Note: the PDK is modified. The flow below ran on IHP SG13G2 with a modified .lib file, in which the cells' delays, pin capacitances and power were randomly rescaled. The results are therefore not those of the original IHP SG13G2. The other PDK files (.lef, .gds, wire RC) are unchanged.

File: src/rtl/orv64_typedef_pkg.sv
// Shared ORV64 bus payload types plus the L2 port arbiter additions.
package orv64_typedef_pkg;

  localparam int unsigned ORV64_PADDR_W = 40;
  localparam int unsigned ORV64_XLEN    = 64;
  localparam int unsigned ORV64_MASK_W  = ORV64_XLEN / 8;

  // Upstream request toward the memory hierarchy.
  typedef struct packed {
    logic [ORV64_PADDR_W-1:0] addr;
    logic                     we;
    logic [ORV64_XLEN-1:0]    wdata;
    logic [ORV64_MASK_W-1:0]  mask;
  } cpu_req_t;

  // Response returned for each request.
  typedef struct packed {
    logic [ORV64_XLEN-1:0] rdata;
    logic                  err;
  } cpu_resp_t;

  localparam int unsigned ORV64_L2_ARB_PORT_CNT_DEFAULT    = 8;
  localparam int unsigned ORV64_L2_ARB_OUTSTANDING_DEFAULT = 4;
  localparam int unsigned ORV64_ARB_PORT_W = $clog2(ORV64_L2_ARB_PORT_CNT_DEFAULT);

  typedef logic [ORV64_ARB_PORT_W-1:0] orv64_arb_port_idx_t;

  // (base + off) mod modulus, valid for base < modulus and off < modulus.
  function automatic int unsigned orv64_arb_wrap_add(int unsigned base, int unsigned off,
                                                     int unsigned modulus);
    int unsigned sum;
    sum = base + off;
    if (sum >= modulus) begin
      sum = sum - modulus;
    end
    return sum;
  endfunction

endpackage

File: src/rtl/orv64_arb_order_fifo.sv
// In-order FIFO of port indices: remembers which port owns each in-flight L2 transaction.
module orv64_arb_order_fifo
  import orv64_typedef_pkg::*;
#(
  parameter int unsigned DEPTH  = ORV64_L2_ARB_OUTSTANDING_DEFAULT,
  parameter int unsigned DATA_W = ORV64_ARB_PORT_W,
  parameter int unsigned CNT_W  = $clog2(DEPTH + 1)
) (
  input  logic              clk,
  input  logic              rst_n,
  input  logic              push,
  input  logic [DATA_W-1:0] push_data,
  input  logic              pop,
  output logic [DATA_W-1:0] head,
  output logic              full,
  output logic              empty,
  output logic [CNT_W-1:0]  count
);

  localparam int unsigned ADDR_W = $clog2(DEPTH);
  localparam int unsigned PTR_W  = ADDR_W + 1;

  logic [DATA_W-1:0] mem [DEPTH];
  logic [PTR_W-1:0]  wr_ptr;
  logic [PTR_W-1:0]  rd_ptr;
  logic              do_push;
  logic              do_pop;

  // Extra MSB on each pointer distinguishes full from empty when the index bits match.
  assign empty   = (wr_ptr == rd_ptr);
  assign full    = (wr_ptr[ADDR_W-1:0] == rd_ptr[ADDR_W-1:0]) &&
                   (wr_ptr[ADDR_W] != rd_ptr[ADDR_W]);
  assign do_push = push && !full;
  assign do_pop  = pop && !empty;
  assign head    = mem[rd_ptr[ADDR_W-1:0]];

  // Pointer and occupancy update.
  always_ff @(posedge clk) begin
    if (!rst_n) begin
      wr_ptr <= '0;
      rd_ptr <= '0;
      count  <= '0;
    end else begin
      if (do_push) begin
        wr_ptr <= wr_ptr + PTR_W'(1);
      end
      if (do_pop) begin
        rd_ptr <= rd_ptr + PTR_W'(1);
      end
      case ({do_push, do_pop})
        2'b10:   count <= count + CNT_W'(1);
        2'b01:   count <= count - CNT_W'(1);
        default: count <= count;
      endcase
    end
  end

  // Storage write; contents need no reset since pointers gate visibility.
  always_ff @(posedge clk) begin
    if (do_push) begin
      mem[wr_ptr[ADDR_W-1:0]] <= push_data;
    end
  end

endmodule

File: src/rtl/orv64_l2_port_arb.sv
// Round-robin arbiter from PORT_CNT cpu ports onto the single L2 port, with in-order response routing.
module orv64_l2_port_arb
  import orv64_typedef_pkg::*;
#(
  parameter  int unsigned PORT_CNT    = ORV64_L2_ARB_PORT_CNT_DEFAULT,
  parameter  int unsigned OUTSTANDING = ORV64_L2_ARB_OUTSTANDING_DEFAULT,
  localparam int unsigned PORT_W      = $clog2(PORT_CNT),
  localparam int unsigned CNT_W       = $clog2(OUTSTANDING + 1)
) (
  input  logic                      clk,
  input  logic                      rst_n,
  input  logic [PORT_CNT-1:0]       cpu_req_valid,
  output logic [PORT_CNT-1:0]       cpu_req_ready,
  input  cpu_req_t [PORT_CNT-1:0]   cpu_req,
  output logic [PORT_CNT-1:0]       cpu_resp_valid,
  input  logic [PORT_CNT-1:0]       cpu_resp_ready,
  output cpu_resp_t [PORT_CNT-1:0]  cpu_resp,
  output logic                      l2_req_valid,
  input  logic                      l2_req_ready,
  output cpu_req_t                  l2_req,
  input  logic                      l2_resp_valid,
  output logic                      l2_resp_ready,
  input  cpu_resp_t                 l2_resp,
  output logic [CNT_W-1:0]          inflight_cnt,
  output logic                      err_orphan_resp
);

  logic [PORT_W-1:0] rr_ptr;
  logic [PORT_W-1:0] grant_idx;
  logic              grant_found;
  logic [PORT_W-1:0] head_idx;
  logic              fifo_full;
  logic              fifo_empty;
  logic              slot_free;
  logic              credit_ok;
  logic              accept;
  logic              resp_pop;
  logic              orphan_seen;

  // FIFO depth equals OUTSTANDING, so "not full" is exactly inflight_cnt < OUTSTANDING.
  assign slot_free   = !l2_req_valid || l2_req_ready;
  assign credit_ok   = !fifo_full;
  assign accept      = rst_n && slot_free && credit_ok && grant_found;
  assign resp_pop    = l2_resp_valid && l2_resp_ready && !fifo_empty;
  assign orphan_seen = l2_resp_valid && fifo_empty;

  // Grant the first valid port at or after rr_ptr, wrapping modulo PORT_CNT.
  always_comb begin
    grant_idx   = '0;
    grant_found = 1'b0;
    for (int unsigned off = 0; off < PORT_CNT; off++) begin
      if (!grant_found &&
          cpu_req_valid[PORT_W'(orv64_arb_wrap_add(32'(rr_ptr), off, PORT_CNT))]) begin
        grant_idx   = PORT_W'(orv64_arb_wrap_add(32'(rr_ptr), off, PORT_CNT));
        grant_found = 1'b1;
      end
    end
  end

  // One-hot ready to the granted port only.
  always_comb begin
    cpu_req_ready            = '0;
    cpu_req_ready[grant_idx] = accept;
  end

  // Route the L2 response to the port at the FIFO head; orphans are swallowed.
  always_comb begin
    cpu_resp_valid = '0;
    l2_resp_ready  = 1'b0;
    if (rst_n) begin
      if (fifo_empty) begin
        l2_resp_ready = 1'b1;
      end else begin
        cpu_resp_valid[head_idx] = l2_resp_valid;
        l2_resp_ready            = cpu_resp_ready[head_idx];
      end
    end
  end

  // Response payload is broadcast; only the routed valid qualifies it.
  always_comb begin
    for (int unsigned p = 0; p < PORT_CNT; p++) begin
      cpu_resp[p] = l2_resp;
    end
  end

  // L2 request slot, round-robin pointer and sticky orphan flag.
  always_ff @(posedge clk) begin
    if (!rst_n) begin
      l2_req_valid    <= 1'b0;
      l2_req          <= '0;
      rr_ptr          <= '0;
      err_orphan_resp <= 1'b0;
    end else begin
      if (accept) begin
        l2_req       <= cpu_req[grant_idx];
        l2_req_valid <= 1'b1;
        rr_ptr       <= PORT_W'(orv64_arb_wrap_add(32'(grant_idx), 1, PORT_CNT));
      end else if (slot_free) begin
        l2_req_valid <= 1'b0;
      end
      if (orphan_seen) begin
        err_orphan_resp <= 1'b1;
      end
    end
  end

  orv64_arb_order_fifo #(
    .DEPTH  (OUTSTANDING),
    .DATA_W (PORT_W),
    .CNT_W  (CNT_W)
  ) u_order_fifo (
    .clk       (clk),
    .rst_n     (rst_n),
    .push      (accept),
    .push_data (grant_idx),
    .pop       (resp_pop),
    .head      (head_idx),
    .full      (fifo_full),
    .empty     (fifo_empty),
    .count     (inflight_cnt)
  );

endmodule

File: config.mk
export PLATFORM = ihp-sg13g2
export DESIGN_NAME = orv64_l2_port_arb
export DESIGN_NICKNAME = d
export VERILOG_FILES = /design/src/rtl/orv64_typedef_pkg.sv /design/src/rtl/orv64_arb_order_fifo.sv /design/src/rtl/orv64_l2_port_arb.sv
export SDC_FILE = /design/constraint.sdc
export NUM_CORES = 1
export LEC_CHECK = 0
export BUFFER_PORTS_ARGS = -buffer_cell sg13g2_buf_2
export CAP_MARGIN = 20
export CORE_AREA = 20 20 538 541
export CTS_CLUSTER_DIAMETER = 50
export DETAILED_ROUTE_END_ITERATION = 12
export DIE_AREA = 0 0 558 561
export LIB_FILES = /design/modified/sg13g2_stdcell_typ_1p20V_25C.lib
export SYNTH_ARGS = -nofsm -noshare
export SYNTH_HDL_FRONTEND = slang
export SYNTH_SLANG_ARGS = --single-unit
export TNS_END_PERCENT = 100
File: constraint.sdc
create_clock -name clk -period 2.5 [get_ports clk]
set_clock_uncertainty 0.2 [all_clocks]
set_input_delay 0 -clock clk [delete_from_list [all_inputs] [get_ports clk]]
set_output_delay 0 -clock clk [all_outputs]
set_load 0.02 [all_outputs]
File: ihp-sg13g2_excerpts/config.mk
# Excerpt of ihp-sg13g2/config.mk
# The design's config.mk overrides what is set with ?=.
export DONT_USE_CELLS += \
sg13g2_lgcp_1 \
sg13g2_sighold \
sg13g2_slgcp_1 \
sg13g2_dfrbp_2
export CORE_MARGIN ?= 17.5
export PLACE_DENSITY ?= 0.65
export MIN_ROUTING_LAYER    ?= Metal2
export MAX_ROUTING_LAYER    ?= Metal5
File: ihp-sg13g2_excerpts/tech.lef
# Excerpt of ihp-sg13g2/lef/sg13g2_tech.lef
LAYER Metal2
  TYPE ROUTING ;
  DIRECTION VERTICAL ;
  PITCH 0.48 ;
  WIDTH 0.20 ;
END Metal2
LAYER Metal3
  TYPE ROUTING ;
  DIRECTION HORIZONTAL ;
  PITCH 0.42 ;
  WIDTH 0.20 ;
END Metal3
LAYER Metal4
  TYPE ROUTING ;
  DIRECTION VERTICAL ;
  PITCH 0.48 ;
  WIDTH 0.20 ;
END Metal4
LAYER Metal5
  TYPE ROUTING ;
  DIRECTION HORIZONTAL ;
  PITCH 0.42 ;
  WIDTH 0.20 ;
END Metal5
# Excerpt of ihp-sg13g2/lef/sg13g2_stdcell.lef
SITE CoreSite
  CLASS CORE ;
  SIZE 0.48 BY 3.78 ;
END CoreSite
File: ihp-sg13g2_excerpts/setRC.tcl
# Excerpt of ihp-sg13g2/setRC.tcl
# Resistance in kohm and capacitance in pF, per um of wire. Final timing uses extracted values instead.
set_layer_rc -layer Metal2 -resistance 2.53519E-03 -capacitance 1.69121E-04
set_layer_rc -layer Metal3 -resistance 1.54329E-03 -capacitance 1.82832E-04
set_layer_rc -layer Metal4 -resistance 6.31424E-04 -capacitance 1.66454E-04
set_layer_rc -layer Metal5 -resistance 6.84051E-04 -capacitance 8.57431E-05
set_wire_rc -signal -resistance 2.07259E-03 -capacitance 1.73072E-04
set_wire_rc -clock -resistance 2.48603E-03 -capacitance 1.44812E-04
File: ihp-sg13g2_excerpts/modified/cells.lib
/* Modified .lib (not the original IHP SG13G2 values) */
/* An excerpt, not the whole library; the values are the modified ones that the flow read. Cells:
   for some kinds of gate, the type with the most instances after synthesis of the first run. It
   also covers part of the worst setup path after synthesis of the first run. Some of that path's
   arcs have their delay table, with only the index points near the path's slews and loads. Where
   several tables fit an arc's edges, the slowest sets its delay; tables that set no delay on this
   path are left out. The other tables are samples, cut to their first index points. Everything else
   is left out. */
/* /design/modified/sg13g2_stdcell_typ_1p20V_25C.lib (modified) */
library (sg13g2_stdcell_typ_1p20V_25C) {
  delay_model : table_lookup;
  capacitive_load_unit (1,pf);
  leakage_power_unit : "1pW";
  time_unit : "1ns";
  voltage_unit : "1V";
  nom_voltage : 1.2;
  power_lut_template (POWER_7x7ds1) {
    variable_1 : input_transition_time;
    variable_2 : total_output_net_capacitance;
  }
  lu_table_template (TIMING_DELAY_7x7ds1) {
    variable_1 : input_net_transition;
    variable_2 : total_output_net_capacitance;
  }
  power_lut_template (passive_POWER_7x1ds1) {
    variable_1 : input_transition_time;
  }
  cell (sg13g2_a221oi_1) {
    area : 14.5152;
    cell_leakage_power : 178.377;
    pin (Y) {
      direction : "output";
      function : "!((A1*A2)+(B1*B2)+C1)";
      timing () {
        related_pin : "A1";
        timing_sense : negative_unate;
        timing_type : combinational;
        when : "(A2 * B1 * !B2 * !C1)";
        cell_rise (TIMING_DELAY_7x7ds1) {
          index_1 ("0.0186, 0.0966");
          index_2 ("0.001, 0.0234");
          values ( \
            "0.117469, 0.338085", \
            "0.148651, 0.37158" \
          );
        }
      }
    }
    pin (A1) {
      direction : "input";
      capacitance : 0.00296655;
    }
    pin (A2) {
      direction : "input";
      capacitance : 0.00300247;
    }
    pin (B1) {
      direction : "input";
      capacitance : 0.00292453;
    }
    pin (B2) {
      direction : "input";
      capacitance : 0.00302059;
    }
    pin (C1) {
      direction : "input";
      capacitance : 0.0028559;
    }
  }
  cell (sg13g2_and2_1) {
    area : 9.072;
    cell_leakage_power : 100.455;
    pin (X) {
      direction : "output";
      function : "(A*B)";
      timing () {
        related_pin : "A";
        timing_sense : positive_unate;
        timing_type : combinational;
        cell_rise (TIMING_DELAY_7x7ds1) {
          index_1 ("0.0186, 0.0966, 0.174");
          index_2 ("0.001, 0.0234");
          values ( \
            "0.0609937, 0.124275", \
            "0.0906082, 0.154785", \
            "0.110042, 0.174979" \
          );
        }
      }
    }
    pin (A) {
      direction : "input";
      capacitance : 0.00205947;
    }
    pin (B) {
      direction : "input";
      capacitance : 0.00205426;
    }
  }
  cell (sg13g2_buf_1) {
    area : 7.2576;
    cell_leakage_power : 122.452;
    pin (X) {
      direction : "output";
      function : "A";
      internal_power () {
        related_pin : "A";
        rise_power (POWER_7x7ds1) {
          index_1 ("0.0186, 0.0966, 0.174");
          index_2 ("0.001, 0.0234, 0.039");
          values ( \
            "0.00497155, 0.00532825, 0.00531908", \
            "0.00473545, 0.00502783, 0.00509464", \
            "0.0047685, 0.00498299, 0.00499049" \
          );
        }
      }
    }
    pin (A) {
      direction : "input";
      capacitance : 0.00205968;
    }
  }
  cell (sg13g2_buf_4) {
    area : 14.5152;
    pin (X) {
      direction : "output";
      function : "A";
      timing () {
        related_pin : "A";
        timing_sense : positive_unate;
        timing_type : combinational;
        cell_rise (TIMING_DELAY_7x7ds1) {
          index_1 ("0.0186, 0.0966, 0.174");
          index_2 ("0.001, 0.0936, 0.156");
          values ( \
            "0.0673196, 0.139148, 0.180969", \
            "0.106934, 0.179886, 0.22149", \
            "0.134966, 0.210267, 0.25171" \
          );
        }
      }
    }
    pin (A) {
      direction : "input";
      capacitance : 0.00336896;
    }
  }
  cell (sg13g2_dfrbpq_1) {
    area : 48.9888;
    cell_leakage_power : 342.046;
    pin (Q) {
      direction : "output";
      function : "IQ";
      timing () {
        related_pin : "CLK";
        timing_sense : non_unate;
        timing_type : rising_edge;
        cell_rise (TIMING_DELAY_7x7ds1) {
          index_1 ("0.0186, 0.0966");
          index_2 ("0.001, 0.0234, 0.039");
          values ( \
            "0.132865, 0.188323, 0.225141", \
            "0.164801, 0.220747, 0.257664" \
          );
        }
      }
    }
    pin (CLK) {
      direction : "input";
      capacitance : 0.00268659;
      internal_power () {
        rise_power (passive_POWER_7x1ds1) {
          index_1 ("0.0186, 0.0966");
          values ( \
            "0.0140294, 0.0135388" \
          );
        }
      }
    }
    pin (D) {
      direction : "input";
      capacitance : 0.00137703;
    }
    pin (RESET_B) {
      direction : "input";
      capacitance : 0.00493406;
    }
    ff (IQ,IQN) {
      clear : "RESET_B'";
      clocked_on : "CLK";
      next_state : "D";
    }
  }
  cell (sg13g2_inv_1) {
    area : 5.4432;
    cell_leakage_power : 59.853;
    pin (Y) {
      direction : "output";
      function : "!(A)";
      timing () {
        related_pin : "A";
        timing_sense : negative_unate;
        timing_type : combinational;
        cell_rise (TIMING_DELAY_7x7ds1) {
          index_1 ("0.0186, 0.0966");
          index_2 ("0.001, 0.0234, 0.039");
          values ( \
            "0.0236494, 0.0976314, 0.147358", \
            "0.0458084, 0.146486, 0.198193" \
          );
        }
      }
    }
    pin (A) {
      direction : "input";
      capacitance : 0.0030395;
    }
  }
  cell (sg13g2_mux2_1) {
    area : 18.144;
    cell_leakage_power : 199.535;
    pin (X) {
      direction : "output";
      function : "(!S*A0)+(S*A1)";
      internal_power () {
        related_pin : "S";
        rise_power (POWER_7x7ds1) {
          index_1 ("0.0186, 0.0966, 0.174");
          index_2 ("0.001, 0.0234");
          values ( \
            "0.0132521, 0.0138078", \
            "0.0131187, 0.0136462", \
            "0.0130732, 0.0134973" \
          );
        }
      }
    }
    pin (A0) {
      direction : "input";
      capacitance : 0.00336447;
    }
    pin (A1) {
      direction : "input";
      capacitance : 0.00349038;
    }
    pin (S) {
      direction : "input";
      capacitance : 0.00611088;
    }
  }
  cell (sg13g2_mux2_2) {
    area : 19.9584;
    pin (X) {
      direction : "output";
      function : "(!S*A0)+(S*A1)";
      timing () {
        related_pin : "S";
        timing_sense : negative_unate;
        timing_type : combinational;
        when : "(A0 * !A1)";
        cell_fall (TIMING_DELAY_7x7ds1) {
          index_1 ("0.0186, 0.0966, 0.174");
          index_2 ("0.001, 0.0468, 0.078");
          values ( \
            "0.107173, 0.159831, 0.185315", \
            "0.129522, 0.182349, 0.207702", \
            "0.143798, 0.196495, 0.22196" \
          );
        }
      }
    }
    pin (A0) {
      direction : "input";
      capacitance : 0.00335422;
    }
    pin (A1) {
      direction : "input";
      capacitance : 0.00347908;
    }
    pin (S) {
      direction : "input";
      capacitance : 0.00610104;
    }
  }
  cell (sg13g2_mux4_1) {
    area : 38.1024;
    pin (X) {
      direction : "output";
      function : "(A0*(!S0*!S1))+(A1*(S0*!S1))+(A2*(!S0*S1))+(A3*(S0*S1))";
      timing () {
        related_pin : "A3";
        timing_sense : positive_unate;
        timing_type : combinational;
        cell_fall (TIMING_DELAY_7x7ds1) {
          index_1 ("0.0186, 0.0966");
          index_2 ("0.001, 0.0234");
          values ( \
            "0.115003, 0.169236", \
            "0.135493, 0.189631" \
          );
        }
      }
    }
    pin (A0) {
      direction : "input";
      capacitance : 0.0033667;
    }
    pin (A1) {
      direction : "input";
      capacitance : 0.00333929;
    }
    pin (A2) {
      direction : "input";
      capacitance : 0.00336507;
    }
    pin (A3) {
      direction : "input";
      capacitance : 0.0034398;
    }
    pin (S0) {
      direction : "input";
      capacitance : 0.00998102;
    }
    pin (S1) {
      direction : "input";
      capacitance : 0.00607184;
    }
  }
  cell (sg13g2_nand2_1) {
    area : 7.2576;
    cell_leakage_power : 76.3709;
    pin (Y) {
      direction : "output";
      function : "!(A*B)";
      timing () {
        related_pin : "B";
        timing_sense : negative_unate;
        timing_type : combinational;
        cell_fall (TIMING_DELAY_7x7ds1) {
          index_1 ("0.0186, 0.0966, 0.174");
          index_2 ("0.001, 0.0234");
          values ( \
            "0.0283993, 0.103822", \
            "0.0483525, 0.133699", \
            "0.0599167, 0.159051" \
          );
        }
      }
    }
    pin (A) {
      direction : "input";
      capacitance : 0.00328996;
    }
    pin (B) {
      direction : "input";
      capacitance : 0.00339506;
    }
  }
  cell (sg13g2_nor2_1) {
    area : 7.2576;
    cell_leakage_power : 56.388;
    pin (Y) {
      direction : "output";
      function : "!(A+B)";
      timing () {
        related_pin : "A";
        timing_sense : negative_unate;
        timing_type : combinational;
        cell_rise (TIMING_DELAY_7x7ds1) {
          index_1 ("0.0186, 0.0966");
          index_2 ("0.001, 0.0234, 0.039");
          values ( \
            "0.0390115, 0.160813, 0.244307", \
            "0.0610179, 0.189757, 0.273533" \
          );
        }
      }
    }
    pin (A) {
      direction : "input";
      capacitance : 0.00279743;
    }
    pin (B) {
      direction : "input";
      capacitance : 0.00268554;
    }
  }
  cell (sg13g2_o21ai_1) {
    area : 9.072;
    cell_leakage_power : 158.3;
    pin (Y) {
      direction : "output";
      function : "!((A1+A2)*B1)";
      timing () {
        related_pin : "A1";
        timing_sense : negative_unate;
        timing_type : combinational;
        cell_rise (TIMING_DELAY_7x7ds1) {
          index_1 ("0.0186, 0.0966");
          index_2 ("0.001, 0.0234, 0.039");
          values ( \
            "0.0721888, 0.241517, 0.357463", \
            "0.102976, 0.276515, 0.392766" \
          );
        }
      }
    }
    pin (A1) {
      direction : "input";
      capacitance : 0.00380985;
    }
    pin (A2) {
      direction : "input";
      capacitance : 0.00377488;
    }
    pin (B1) {
      direction : "input";
      capacitance : 0.00362688;
    }
  }
  cell (sg13g2_or2_1) {
    area : 9.072;
    cell_leakage_power : 75.8307;
    pin (X) {
      direction : "output";
      function : "(A+B)";
    }
    pin (A) {
      direction : "input";
      capacitance : 0.00278969;
    }
    pin (B) {
      direction : "input";
      capacitance : 0.00259575;
    }
  }
  cell (sg13g2_or4_1) {
    area : 14.5152;
    pin (X) {
      direction : "output";
      function : "(A+B+C+D)";
      timing () {
        related_pin : "B";
        timing_sense : positive_unate;
        timing_type : combinational;
        cell_fall (TIMING_DELAY_7x7ds1) {
          index_1 ("0.0186, 0.0966");
          index_2 ("0.001, 0.0234");
          values ( \
            "0.13418, 0.198511", \
            "0.15381, 0.218256" \
          );
        }
      }
    }
    pin (A) {
      direction : "input";
      capacitance : 0.00292427;
    }
    pin (B) {
      direction : "input";
      capacitance : 0.00282178;
    }
    pin (C) {
      direction : "input";
      capacitance : 0.00278476;
    }
    pin (D) {
      direction : "input";
      capacitance : 0.00269199;
    }
  }
  cell (sg13g2_tiehi) {
    area : 7.2576;
    cell_leakage_power : 63.292;
    pin (L_HI) {
      direction : "output";
      function : "1";
    }
  }
  cell (sg13g2_xnor2_1) {
    area : 14.5152;
    cell_leakage_power : 148.023;
    pin (Y) {
      direction : "output";
      function : "!(A^B)";
      timing () {
        related_pin : "A";
        timing_sense : non_unate;
        timing_type : combinational;
        cell_rise (TIMING_DELAY_7x7ds1) {
          index_1 ("0.0186, 0.0966, 0.174");
          index_2 ("0.001, 0.0234, 0.039");
          values ( \
            "0.0707149, 0.24234, 0.359251", \
            "0.106519, 0.284158, 0.401543", \
            "0.128761, 0.320277, 0.438676" \
          );
        }
      }
    }
    pin (A) {
      direction : "input";
      capacitance : 0.00668993;
    }
    pin (B) {
      direction : "input";
      capacitance : 0.00605509;
    }
  }
}
Results with the modified .lib:
# Word-level counts from Yosys, hierarchy flattened
# Memories as Yosys holds them, arrays and structs flattened. A register that Yosys moved wholly into a read port is not among the register bits.
# Index checks and enable logic that the tools add are counted.
[word_totals]
reg_bits = 127
ramBits = 12
input_bits = 989
word_cells = 151
mem_count = 1
[memory_table]
columns = ["memory", "depth", "width", "rd", "rd_ports_with_merged_regs", "write_ports", "line_no", "rtl"]
rows = [
  ["u_order_fifo.mem", 4, 3, 1, 1, 1, "orv64_arb_order_fifo.sv:23", "logic [DATA_W-1:0] mem [DEPTH];"],
]
[op_classes]
add_sub_neg = 21
order_cmp = 21
eq_ne = 5
mux = 60
n_bitwise = 2
n_reduce_logical = 31
[op_table]
columns = ["op", "n"]
rows = [
  ["$bmux W113 S3", 1],
  ["$mux W113", 1],
  ["$mux W3", 17],
  ["$lt A3 B4 Y1 const B", 10],
  ["$ge A4 B4 Y1 const B", 8],
  ["$sub A3 B1 Y3 const B", 10],
  ["$bmux W1 S3", 9],
  ["$mux W1", 25],
  ["$logic_and A1 B1 Y1", 18],
  ["$add A3 B3 Y4 const B", 4],
  ["$and A8 B8 Y8", 2],
  ["$mux W8", 2],
  ["$logic_not A1 Y1", 10],
  ["$add A3 B1 Y3 const B", 3],
  ["$add A3 B1 Y4 const B", 2],
  ["$add A3 B2 Y4 const B", 2],
  ["$demux W1 S3", 2],
  ["$ge A3 B1 Y1 const B", 2],
  ["$pmux W3 S2", 1],
  ["$ge A3 B4 Y1 const B", 1],
  ["$mux W2", 2],
  ["$reduce_bool A2 Y1", 2],
  ["$eq A3 B3 Y1", 1],
  ["$eq A2 B1 Y1 const B", 1],
  ["other kinds (4)", 4],
]

# Logic depth before layout (Yosys ltp)
# Gate-level depths: netlist of the first run.
[logic_depth]
word_depth = 31
ltp_mapped = 17

# Hierarchy
# Synthesis of the first run repeated with hierarchy kept, for this count alone.
[unflattened]
hier_cells = 1876
hier_area_um2 = 28701.7
[by_module_without_submodules]
columns = ["mod", "instances", "cells_each", "area_per_inst_um2"]
rows = [
  ["orv64_l2_port_arb", 1, 1772, 26542.6],
  ["orv64_arb_order_fifo", 1, 104, 2159.1],
]

# Least setup slack after synthesis of the first run
# Ideal clock, no wire load.
[synth_timing]
path_kind = "register to register"
startpoint = "register rr_ptr[1]"
endpoint = "register l2_req[13] (netlist name)"
setup_time_ns = 0.101
arrival_time_ns = 1.991
path_slack_ns = 0.208
path_stages_with_launch = 15
path_buffers = 5
synth_period_minus_slack_ns = 2.292
cell_sequence = "dfrbpq_1 buf_16 buf_16 mux2_2 mux4_1 or4_1 a221oi_1 a221oi_1 a21oi_2 buf_4 buf_8 buf_2 mux4_1 a22oi_1 nand2_1"
[synth_via]
elab_chain_len = 28
elab_cells_between_ends = 80
classes_between = "add/sub: 15; order compare: 8; mux: 42; reduce/logical: 15"
[synth_lines]
columns = ["item", "line_no", "rtl"]
rows = [
  ["start: declaration", "orv64_l2_port_arb.sv:28", "logic [PORT_W-1:0] rr_ptr;"],
  ["start signal: assignment", "orv64_l2_port_arb.sv:98", "rr_ptr <= PORT_W'(orv64_arb_wrap_add(32'(grant_idx), 1, PORT_CNT));"],
  ["branches (longest 28 deep; another with $add A3 B1 Y4)", "--", ""],
  ["end signal: assignment", "orv64_l2_port_arb.sv:96", "l2_req <= cpu_req[grant_idx];"],
  ["end: declaration", "orv64_l2_port_arb.sv:20", "output cpu_req_t l2_req,"],
]
# Several ways; the timed one is not identified. The select of a mux whose other input is x is not followed.
# A chain may end at the register's enable or synchronous reset.

# Final worst setup path of the first run
[layout_timing]
startpoint = "register rr_ptr[1]"
endpoint = "register l2_req[8] (netlist name)"
# Same word-level chain as after synthesis.

# Cells and area after synthesis of the first run, for the excerpt's cell types
[synth_cell_usage]
columns = ["lib_cell", "n", "area_um2"]
rows = [
  ["buf_1", 591, 4289.2],
  ["dfrbpq_1", 141, 6907.4],
  ["mux2_1", 134, 2431.3],
  ["a221oi_1", 129, 1872.5],
  ["mux4_1", 124, 4724.7],
  ["o21ai_1", 111, 1007.0],
  ["nand2_1", 94, 682.2],
  ["and2_1", 84, 762.0],
  ["inv_1", 58, 315.7],
  ["buf_4", 40, 580.6],
  ["nor2_1", 20, 145.2],
  ["xnor2_1", 7, 101.6],
  ["or2_1", 6, 54.4],
  ["mux2_2", 2, 39.9],
  ["or4_1", 2, 29.0],
  ["tiehi", 1, 7.3],
  ["other types (19)", 373, 4087.1],
  ["total", 1917, 28037.2],
]

# Cell delays on the worst setup path before layout of the first run
# Ideal clock, no wire load.
[synth_path_start]
path_kind = "register to register"
launch_clk_at_ns = 0.0000
[synth_arcs]
columns = ["lib_cell", "arc", "edges", "in_slew_ns", "fanout", "load_pF", "cell_delay_ns"]
rows = [
  ["dfrbpq_1", "CLK to Q", "rise to rise", 0.0000, 1, 0.0158, 0.1618],
  ["buf_16", "A to X", "rise to rise", 0.0628, 9, 0.0677, 0.0861],
  ["buf_16", "A to X", "rise to rise", 0.0309, 10, 0.0479, 0.0676],
  ["mux2_2", "S to X", "rise to fall", 0.0251, 4, 0.0144, 0.1244],
  ["mux4_1", "A3 to X", "fall to fall", 0.0360, 2, 0.0056, 0.1307],
  ["or4_1", "B to X", "fall to fall", 0.0311, 3, 0.0088, 0.1598],
  ["a221oi_1", "A1 to Y", "fall to rise", 0.0449, 3, 0.0101, 0.2180],
  ["a221oi_1", "A2 to Y", "rise to fall", 0.2141, 3, 0.0116, 0.1952],
  ["a21oi_2", "B1 to Y", "fall to rise", 0.1465, 1, 0.0035, 0.0929],
  ["buf_4", "A to X", "rise to rise", 0.0682, 7, 0.0449, 0.1269],
  ["buf_8", "A to X", "rise to rise", 0.0590, 8, 0.0346, 0.0842],
  ["buf_2", "A to X", "rise to rise", 0.0307, 10, 0.1190, 0.2214],
  ["mux4_1", "S0 to X", "rise to fall", 0.2374, 1, 0.0030, 0.1891],
  ["a22oi_1", "A2 to Y", "fall to rise", 0.0282, 1, 0.0035, 0.0879],
  ["nand2_1", "B to Y", "rise to fall", 0.0779, 1, 0.0014, 0.0450],
]
[synth_path_end]
arrival_time_ns = 1.9910
required_ns = 2.1992
path_slack_ns = 0.2082

Results with the modified .lib:
==> results of run 1 <==
sequential cells by signal (all words and copies together), names as in the netlist, named ones only:
register and cells:
err_orphan_resp 1, l2_req 113, l2_req_valid 1, rr_ptr 3
u_order_fifo.count 3, u_order_fifo.mem 12, u_order_fifo.rd_ptr 3, u_order_fifo.wr_ptr 3
cells by family after synthesis:
kind of cell | after synthesis
other | 1
buffers and inverters | 751
AOI/OAI and AO/OA | 426
and+or+nand+nor | 324
xor gates and xnor gates | 14
DFF | 141
muxes | 260
power by group through the flow:
stage | Combinational (W) | Sequential [W] | Clock, W
2_1_floorplan | 0.0142 | 0.00608 | 0
3_3_place_gp | 0.0204 | 0.00582 | 0
3_5_place_dp | 0.0206 | 0.00584 | 0
4_1_cts | 0.0220 | 0.00582 | 0.00377
5_1_grt | 0.0278 | 0.00591 | 0.00390
6_report | 0.0268 | 0.00587 | 0.00372
through the flow:
| step | total power (W) | instance area, um2 |
|---|---|---|
| 6_report | 0.0364 | 60100 |
| 5_1_grt | 0.0376 | 60100 |
| 4_1_cts | 0.0316 | 48500 |
| 3_5_place_dp | 0.0265 | 36500 |
| 3_3_place_gp | 0.0262 | 36500 |
| 2_1_floorplan | 0.0203 | 29100 |
synth_stat cells (all sizes together):
cell type	n	area, um2
a21o	9	114
a21oi	61	559
a221oi	129	1870
a22oi	116	1260
and2	84	762
and3	6	76.2
buf	691	5780
dfrbpq	141	6910
inv	60	334
mux2	136	2470
mux4	124	4720
nand2	94	682
nand2b	31	281
nand3	50	454
nand3b	5	63.5
nand4	3	32.7
nor2	23	178
nor2b	10	90.7
nor3	8	72.6
o21ai	111	1010
or2	6	54.4
or3	2	25.4
or4	2	29.0
tiehi	1	7.26
xnor2	7	102
xor2	7	102
final cells by class:
type                            count  share of cell area, %
Sequential cell                   141                   11.5
Antenna cell                       16                  0.145
Timing Repair Buffer             2589                   57.2
Tie cell                          141                   1.70
Inverter                           60                  0.558
Clock buffer                       49                   3.70
Clock inverter                     13                  0.118
Multi-Input combinational cell   1024                   25.1
worst min-delay path: cells and delay by family:
kind                   cells  cell delay (ns)
buffers and inverters      2             0.17
AO/OA/AOI/OAI              2             0.16
multiplexers               1             0.11
worst max-delay path by stage:
stage / slack, ns / cells past startpoint / to
finish: -0.27 / 19 / l2_req[8]$_SDFFE_PN0P_
detailed placement: -0.56 / 15 / l2_req[107]$_SDFFE_PN0P_
global placement: -0.51 / 15 / l2_req[107]$_SDFFE_PN0P_
CTS: -0.02 / 17 / l2_req[107]$_SDFFE_PN0P_
floorplan: 0.21 / 14 / l2_req[13]$_SDFFE_PN0P_
global route: -0.31 / 19 / l2_req[8]$_SDFFE_PN0P_
routing by layer:
layer | global-route usage, % | vias to the layer above
Metal5 | 0.206 | -
Metal4 | 1.47 | 389
Metal3 | 14.6 | 3347
Metal2 | 19.1 | 13300
Metal1 | - | 10800
repair_timing:
item,in CTS,in global routing
hold buffers,567,560
setup buffers,24,72
resized for setup,45,188
hold endpoints to repair,644,113
pin swaps,31,119
setup endpoints to repair,120,121
==> flow_summary.toml, run 1 <==
[finish]
drive_gt1_share_pct = 34.1
instances_no_fill = 4033
multi_input_area_um2 = 15100
syn2layout_area_growth_pct = 114
final_common_cell = "dlygate4sd3_1"
fin_util_pct = 22.4
fin_nets = 4995
fillers = 18000
regArea_um2 = 6910
mostFrequentLayoutCells = "1127 x dlygate4sd3_1, 1122 x buf_2, 176 x buf_1"

[floorplanning]
pin_count = 1644
start_util_pct = 10.5
rows = 137
dieArea_um2 = 313000
die_w_um = 558
core_um2 = 268000
die_y_um = 561
nWellTaps = 0

[worst_setup_path]
path_cells = "buf_8 -> buf_1 -> nor2b_2 -> nor3_1 -> or4_1 -> a221oi_1 -> buf_1 -> a221oi_1 -> a21oi_2 -> buf_8 -> buf_16 -> buf_16 -> buf_16 -> buf_8 -> buf_16 -> mux2_2 -> and2_1 -> a221oi_1 -> o21ai_1"
cp_max_fo = 7
crit_start = "rr_ptr[1]$_SDFFE_PN0P_"
critical-path-top-delay-family = "compound AO/OA/AOI/OAI gates"
cp.arrival_ns = 2.76
crit_buf_inv = 9
cp_data_required_time_ns = 2.50
critPathKind = "reg -> reg"
cpMostUsedCell = "buf_16"
end_kind = "flop"
max_stage_delay_ns = 0.25
crit_slowest_cell = "a221oi_1"
reg2reg_from = "rr_ptr[1]$_SDFFE_PN0P_"
worst-r2r-setup-slack_ns = -0.27
r2r_cells = 19
regToRegEndpoint = "l2_req[8]$_SDFFE_PN0P_"
start_kind = "flop"

[clock_tree]
htreeDepth = 5
cts_tree = "built"
clk_pin_slew_worst_paths_ns = 0.03
cts_root_buf = "buf_16"
clkSinkCount = 141
clk_path_buf_depth = 3
clkLatencyLatePin_ns = 0.30
cts_made_buffers = 49

[logic_synthesis]
ys_seq_area_share_pct = 24.6
yosysUniqueCellTypes = 35
synth_comb_area_leader = "multiplexers"
synthesis.area_um2 = 28000
synthCells = 1917
yosys_warnings = 1
muxShareOfSynthArea_pct = 25.7
synth_seq_cells = 141
syn_avg_cell_area_um2 = 14.6
synth_xor_area_share_pct = 0.725
synth-simple-area-share_pct = 9.99
synth_compound_area_share_pct = 17.2

[sta]
setup_viol_count_final = 71
rsz0062_at_grt = "yes"
slew_headroom_pct = 61.5
timing.final.crit_period_ns = 2.77
drv_fanout = 1
finalCritPeriodShare_pct = 111
max_freq_ghz = 0.361
hold_viol = 0
maxSlewViolCount = 0
fin_ws_ns = -0.268
final.setup.tns_ns = -4.00
fin_hold_ws_ns = 0.00143
tightest_slew_ns = 0.965

[grt]
globalRouteTotalUtil_pct = 8.70
grt_pass1_vias = 22300
grt_max_degree = 17
grt_pass1_wl_mm = 274
grt_antenna_before_repair = 87
grt.overflow.total = 0

[pwr]
cellPowerDensity_nw_per_um2 = 605
power_frac_clock_pct = 10.2
p_int_w = 0.0232
irDropWorstVdd_mv = 8.74
p_leak_nw = 15000
power.net_switching_w = 0.0132
power_frac_seq_pct = 16.1
switching_share_pct = 36.3
combPwrFrac_pct = 73.6

[flow_run]
drv_cap = 0

[hold_path]
min_from = "cpu_req[524]"
hold_path_depth = 5
whs_endpoint = "l2_req[72]$_SDFFE_PN0P_"
hold_path_class = "in -> reg"

[route]
wl_per_cell_um = 63.3
drtIter0Drc = 3759
drcViolationCount = 0
first_pass_iters = 5
top_layer = "Metal5"
ant_nets = 0
routed_wl_mm = 255
vias = 27800
wl_metal4_mm = 34.6
wl_metal2_mm = 110
route.metal3.wl_mm = 108
viasPerCell = 6.90

[placed_design]
io_buffers = 1058
place.gp.congestion = 0.698
pre_cts_ws_ns = -0.563
dp.cells = 2741
hpwl_mm = 179

[run_status]
outcome = "finished, violations left"
violations = "max-fanout violations, negative setup slack"
Power figures use the tool's default switching activity.
==> run 2, diff against run 1 <==
--- a/config.mk
+++ b/config.mk
@@ -7,10 +7,11 @@
 export LEC_CHECK = 0
 export BUFFER_PORTS_ARGS = -buffer_cell sg13g2_buf_2
 export CAP_MARGIN = 20
-export CORE_AREA = 20 20 538 541
+export CORE_AREA = 20 20 542 545
+export CTS_BUF_LIST = sg13g2_buf_4 sg13g2_buf_8
 export CTS_CLUSTER_DIAMETER = 50
 export DETAILED_ROUTE_END_ITERATION = 12
-export DIE_AREA = 0 0 558 561
+export DIE_AREA = 0 0 562 565
 export LIB_FILES = /design/modified/sg13g2_stdcell_typ_1p20V_25C.lib
 export SYNTH_ARGS = -nofsm -noshare
 export SYNTH_HDL_FRONTEND = slang
Results with the modified .lib:
==> run 2 against run 1 <==
The run still ends with max-fanout violations, negative setup slack unresolved. Final area shrank 0.68%. Core utilization shrank 0.50 points. Highest routed layer unchanged. Largest power group unchanged. Count of clock-buffer cells in the layout is the same. Sequential power is essentially flat.
==> flow_summary.toml, run 2 (synthesized netlist as in run 1, its figures left out) <==
[route]
viasPerCell = 6.85
first_pass_iters = 7
vias = 27300
wl_per_cell_um = 64.3
drcViolationCount = 0
drtIter0Drc = 3417
routed_wl_mm = 256
ant_nets = 0

[clock_tree]
cts_made_buffers = 49
clk_path_buf_depth = 3
clkLatencyLatePin_ns = 0.35
clkSinkCount = 141
cts_root_buf = "buf_8"
clk_pin_slew_worst_paths_ns = 0.03
htreeDepth = 5
cts_tree = "built"

[sta]
max_freq_ghz = 0.357
finalCritPeriodShare_pct = 112
maxSlewViolCount = 0
fin_hold_ws_ns = 0.0212
slew_headroom_pct = 58.1
fin_ws_ns = -0.301
hold_viol = 0
rsz0062_at_grt = "yes"
final.setup.tns_ns = -15.08
tightest_slew_ns = 1.05
drv_fanout = 1
setup_viol_count_final = 115
timing.final.crit_period_ns = 2.80

[finish]
largest_register = "l2_req"
fin_nets = 4950
syn2layout_area_growth_pct = 113
fin_area_um2 = 59700
largest_reg_flops = 113
mostFrequentLayoutCells = "1107 x buf_2, 1017 x dlygate4sd3_1, 208 x buf_1"
drive_gt1_share_pct = 35.9
final_common_cell = "buf_2"
fillers = 18400

[worst_setup_path]
cp.arrival_ns = 2.85
reg2reg_from = "rr_ptr[1]$_SDFFE_PN0P_"
start_kind = "flop"
critPathKind = "reg -> reg"
path_cells = "buf_8 -> o21ai_1 -> a21o_1 -> buf_2 -> buf_2 -> a22oi_1 -> buf_1 -> a221oi_1 -> buf_1 -> a221oi_1 -> a21o_1 -> buf_8 -> buf_8 -> buf_8 -> buf_8 -> buf_8 -> a221oi_1 -> buf_1 -> o21ai_1 -> and2_1"
max_stage_delay_ns = 0.24
critical-path-top-delay-family = "compound AO/OA/AOI/OAI gates"
end_kind = "flop"
crit_slowest_cell = "a221oi_1"
cpMostUsedCell = "buf_8"
crit_buf_inv = 11
cp_max_fo = 7
cp_data_required_time_ns = 2.54
worst-r2r-setup-slack_ns = -0.30
r2r_cells = 20
regToRegEndpoint = "l2_req[38]$_SDFFE_PN0P_"

[pwr]
irDropWorstVdd_mv = 17.1
cellPowerDensity_nw_per_um2 = 636
p_leak_nw = 15300

[floorplanning]
dieArea_um2 = 318000
core_um2 = 272000
rows = 138
die_y_um = 565
nWellTaps = 0
start_util_pct = 10.3
die_w_um = 562
pin_count = 1644

[grt]
grt_antenna_before_repair = 99
grt_max_degree = 17
grt_pass1_vias = 22800
grt_pass1_wl_mm = 286
globalRouteTotalUtil_pct = 8.95
grt.overflow.total = 0

[placed_design]
place.gp.congestion = 0.681
io_buffers = 1058
place_area_um2 = 36600
hpwl_mm = 187

[run_status]
outcome = "finished, violations left"
violations = "max-fanout violations, negative setup slack"

[hold_path]
hold_path_depth = 5
min_from = "cpu_req[491]"
whs_endpoint = "l2_req[39]$_SDFFE_PN0P_"
hold_path_class = "in -> reg"

[flow_run]
drv_cap = 0
[run 2: area by class of cell]
| class | count | area (um2) | area share [%] |
|---|---|---|---|
| Clock buffer | 49 | 1160 | 1.94 |
| Multi-Input combinational cell | 1024 | 15200 | 25.4 |
| Sequential cell | 141 | 6910 | 11.6 |
| Clock inverter | 13 | 70.8 | 0.119 |
| Antenna cell | 13 | 70.8 | 0.119 |
| Timing Repair Buffer | 2544 | 34900 | 58.5 |
| Tie cell | 141 | 1020 | 1.71 |
| Inverter | 60 | 352 | 0.590 |
[run 2: how the worst max path moves through the flow]
stage / cells past startpoint / slack (ns) / startpoint / end
2_1_floorplan: 14 / 0.21 / rr_ptr[1]$_SDFFE_PN0P_ / l2_req[13]$_SDFFE_PN0P_
3_3_place_gp: 14 / -0.31 / rr_ptr[1]$_SDFFE_PN0P_ / l2_req[73]$_SDFFE_PN0P_
3_5_place_dp: 14 / -0.34 / rr_ptr[1]$_SDFFE_PN0P_ / l2_req[73]$_SDFFE_PN0P_
4_1_cts: 17 / -0.12 / rr_ptr[1]$_SDFFE_PN0P_ / cpu_req_ready[4]
5_1_grt: 20 / -0.47 / rr_ptr[1]$_SDFFE_PN0P_ / l2_req[38]$_SDFFE_PN0P_
6_report: 20 / -0.30 / rr_ptr[1]$_SDFFE_PN0P_ / l2_req[38]$_SDFFE_PN0P_
[run 2: tightest hold or removal path, delay by kind of cell]
family / cells / cell delay [ns]
multiplexers: 1 / 0.14
AO/OA/AOI/OAI: 2 / 0.19
buffers and inverters: 2 / 0.16
[run 2: metal layers]
layer,global-route usage (%),vias to the layer above,wire [um]
Metal2,19.5,13200,110000
Metal4,1.33,310,31300
Metal5,0.176,-,3020
Metal3,15.3,3107,112000
Metal1,-,10700,-
[run 2: what timing repair did]
| action | CTS | global route |
|---|---|---|
| pin swaps | 127 | 172 |
| hold buffers | 582 | 435 |
| resized for setup | 230 | 200 |
| setup buffers | 92 | 68 |
| endpoints found under the hold margin | 657 | 112 |
| cloned | 0 | 0 |
| endpoints found under the setup margin | 121 | 128 |
[run 2: stage by stage]
stage / setup slack (ns) / utilization [%] / total power [W] / std cells
finish: -0.301 / 21.9 / 0.0380 / 3985
global route: -0.471 / 21.9 / 0.0393 / 3985
CTS: -0.119 / 18.5 / 0.0341 / 3487
detailed placement: -0.337 / 13.4 / 0.0268 / 2757
global placement: -0.308 / 13.4 / 0.0266 / 2756
floorplan: 0.208 / - / 0.0203 / 2057
[run 2: where the power goes]
part / switching [W] / internal, W
Sequential: 0.000422 / 0.00543
Clock: 0.000980 / 0.00128
Combinational: 0.0123 / 0.0176
Total: 0.0137 / 0.0243
==> run 3, diff against run 2 <==
--- a/config.mk
+++ b/config.mk
@@ -6,12 +6,11 @@
 export NUM_CORES = 1
 export LEC_CHECK = 0
 export BUFFER_PORTS_ARGS = -buffer_cell sg13g2_buf_2
-export CAP_MARGIN = 20
-export CORE_AREA = 20 20 542 545
+export CORE_AREA = 20 20 548 551
 export CTS_BUF_LIST = sg13g2_buf_4 sg13g2_buf_8
 export CTS_CLUSTER_DIAMETER = 50
 export DETAILED_ROUTE_END_ITERATION = 12
-export DIE_AREA = 0 0 562 565
+export DIE_AREA = 0 0 568 571
 export LIB_FILES = /design/modified/sg13g2_stdcell_typ_1p20V_25C.lib
 export SYNTH_ARGS = -nofsm -noshare
 export SYNTH_HDL_FRONTEND = slang
==> constraint.sdc (replaced) <==
create_clock -name clk -period 3.44 [get_ports clk]
set_clock_uncertainty 0.2 [all_clocks]
set_input_delay 0 -clock clk [delete_from_list [all_inputs] [get_ports clk]]
set_output_delay 0 -clock clk [all_outputs]
set_load 0.02 [all_outputs]
Results with the modified .lib:
==> run 3 against run 2 <==
The flow finishes with violations (negative hold slack, max-fanout violations, negative setup slack). Sequential share of layout area grew 2.1 points. Non-clock buffer count shrank 369. Sequential cell count is the same. Register-to-register slack gained 0.20 ns. Hold slack lost 0.023 ns. Count of clock-buffer cells in the layout is the same. Cell count shrank 9.4%. Core utilization shrank 3.7 points. Critical endpoint is now l2_req[35]$_SDFFE_PN0P_. Largest cell class unchanged. Largest power group unchanged.
==> flow_summary.toml, run 3 (synthesized netlist as in run 1, its figures left out) <==
[floorplanning]
rows = 139
core_um2 = 277000
start_util_pct = 10.1
pin_count = 1644
dieArea_um2 = 324000
nWellTaps = 0
die_y_um = 571
die_w_um = 568

[placed_design]
hpwl_mm = 177
dp.cells = 2661
place.gp.congestion = 0.685
io_buffers = 1058
pre_cts_ws_ns = 0.0318

[route]
wl_per_cell_um = 64.9
drcViolationCount = 0
routed_wl_mm = 234
viasPerCell = 6.85
first_pass_iters = 5
drtIter0Drc = 2937
vias = 24700
ant_nets = 0

[clock_tree]
clk_pin_slew_worst_paths_ns = 0.03
cts_root_buf = "buf_8"
clkLatencyLatePin_ns = 0.35
cts_made_buffers = 49
clk_path_buf_depth = 3
clkSinkCount = 141
htreeDepth = 5
cts_tree = "built"

[sta]
timing.final.crit_period_ns = 3.54
hold_viol = 1
finalCritPeriodShare_pct = 103
drv_fanout = 1
fin_ws_ns = -0.0976
maxSlewViolCount = 0
tightest_slew_ns = 1.05
max_freq_ghz = 0.283
fin_hold_ws_ns = -0.00210
slew_headroom_pct = 57.9
setup_viol_count_final = 2

[grt]
grt_max_degree = 17
grt_pass1_vias = 21500
globalRouteTotalUtil_pct = 8.05
grt.overflow.total = 0
grt_pass1_wl_mm = 263
grt_antenna_before_repair = 90

[pwr]
cellPowerDensity_nw_per_um2 = 474
p_leak_nw = 16000
irDropWorstVdd_mv = 7.12
total_power_w = 0.0240

[worst_setup_path]
cp_data_required_time_ns = 3.49
cp_max_fo = 8
regToRegEndpoint = "l2_req[35]$_SDFFE_PN0P_"
worst-r2r-setup-slack_ns = -0.1
end_kind = "flop"
endpoint = "l2_req[35]$_SDFFE_PN0P_"
r2r_cells = 20
start_kind = "flop"
crit_start = "rr_ptr[1]$_SDFFE_PN0P_"
cp.arrival_ns = 3.59
critPathKind = "reg -> reg"
reg2reg_from = "rr_ptr[1]$_SDFFE_PN0P_"

[finish]
fin_nets = 4581
final_common_cell = "buf_2"
largest_register = "l2_req"
drive_gt1_share_pct = 33.3
syn2layout_area_growth_pct = 80.2
regArea_um2 = 6910
multi_input_area_um2 = 15000
fin_util_pct = 18.2
instances_no_fill = 3611
fillers = 19400
mostFrequentLayoutCells = "1109 x buf_2, 868 x dlygate4sd3_1, 172 x buf_1"
largest_reg_flops = 113

[run_status]
outcome = "finished, violations left"
violations = "negative hold slack, max-fanout violations, negative setup slack"

[hold_path]
hold_path_class = "in -> reg"

[flow_run]
drv_cap = 0
==> run 3: where the power goes <==
part / total, W / internal (W) / switching (W)
Sequential: 0.00423 / 0.00395 / 0.000288
Combinational: 0.0181 / 0.0103 / 0.00781
Clock: 0.00166 / 0.000928 / 0.000714
Total: 0.0240 / 0.0151 / 0.00881
==> run 3: worst min path at each step <==
stage                                    to          from  depth (start not counted)  slack, ns
floorplan                       cpu_resp[0]    l2_resp[0]                          1      -0.11
global placement              cpu_resp[273]   l2_resp[13]                          0      -0.20
detailed placement            cpu_resp[273]   l2_resp[13]                          0      -0.20
CTS                  l2_req[9]$_SDFFE_PN0P_  cpu_req[574]                          4      -0.33
global route         l2_req[8]$_SDFFE_PN0P_  cpu_req[234]                          5      -0.01
finish              l2_req[73]$_SDFFE_PN0P_  cpu_req[299]                          5     -0.002
==> run 3: final cells by class <==
type | instances | area share (%)
diodes | 8 | 0.0862
clock buffers | 49 | 2.29
clock inverters | 13 | 0.140
inverters | 60 | 0.664
multi-input cells | 1024 | 29.8
flip-flops and latches | 141 | 13.7
tie cells | 141 | 2.03
repair buffers | 2175 | 51.4
==> run 3: critical path, cell delays in order (launching register included) <==
cell and delay, ns:
dfrbpq_1 0.21, buf_4 0.14, buf_4 0.12, mux4_1 0.19, nand3b_1 0.17, a221oi_1 0.20
a21o_1 0.18, a221oi_1 0.13, buf_1 0.12, a21oi_2 0.10, buf_8 0.12, buf_2 0.08
buf_8 0.07, buf_8 0.08, buf_8 0.09, mux2_1 0.11, dlygate4sd3_1 0.37, and2_1 0.08
a221oi_1 0.15, dlygate4sd3_1 0.44, o21ai_1 0.08
==> run 3: metrics by stage <==
stage / setup TNS (ns) / cell area [um2]
CTS: 0 / 45000
finish: -0.169 / 50500
global placement: 0 / 34900
detailed placement: 0 / 34900
global route: -0.766 / 50500
floorplan: 0 / 29100
==> run 3: metal layers <==
layer | global-route usage [%] | up-vias | wire (um)
Metal1 | - | 9923 | -
Metal3 | 13.9 | 2447 | 105000
Metal5 | 0.327 | - | 3520
Metal2 | 17.1 | 12100 | 100000
Metal4 | 1.25 | 302 | 25300
==> run 3: repair_timing <==
action,in CTS,in global routing
endpoints found under the setup margin,1,104
pin swaps,0,7
hold buffers,545,323
hold endpoints to repair,647,95
setup buffers,0,12
resized for setup,1,21
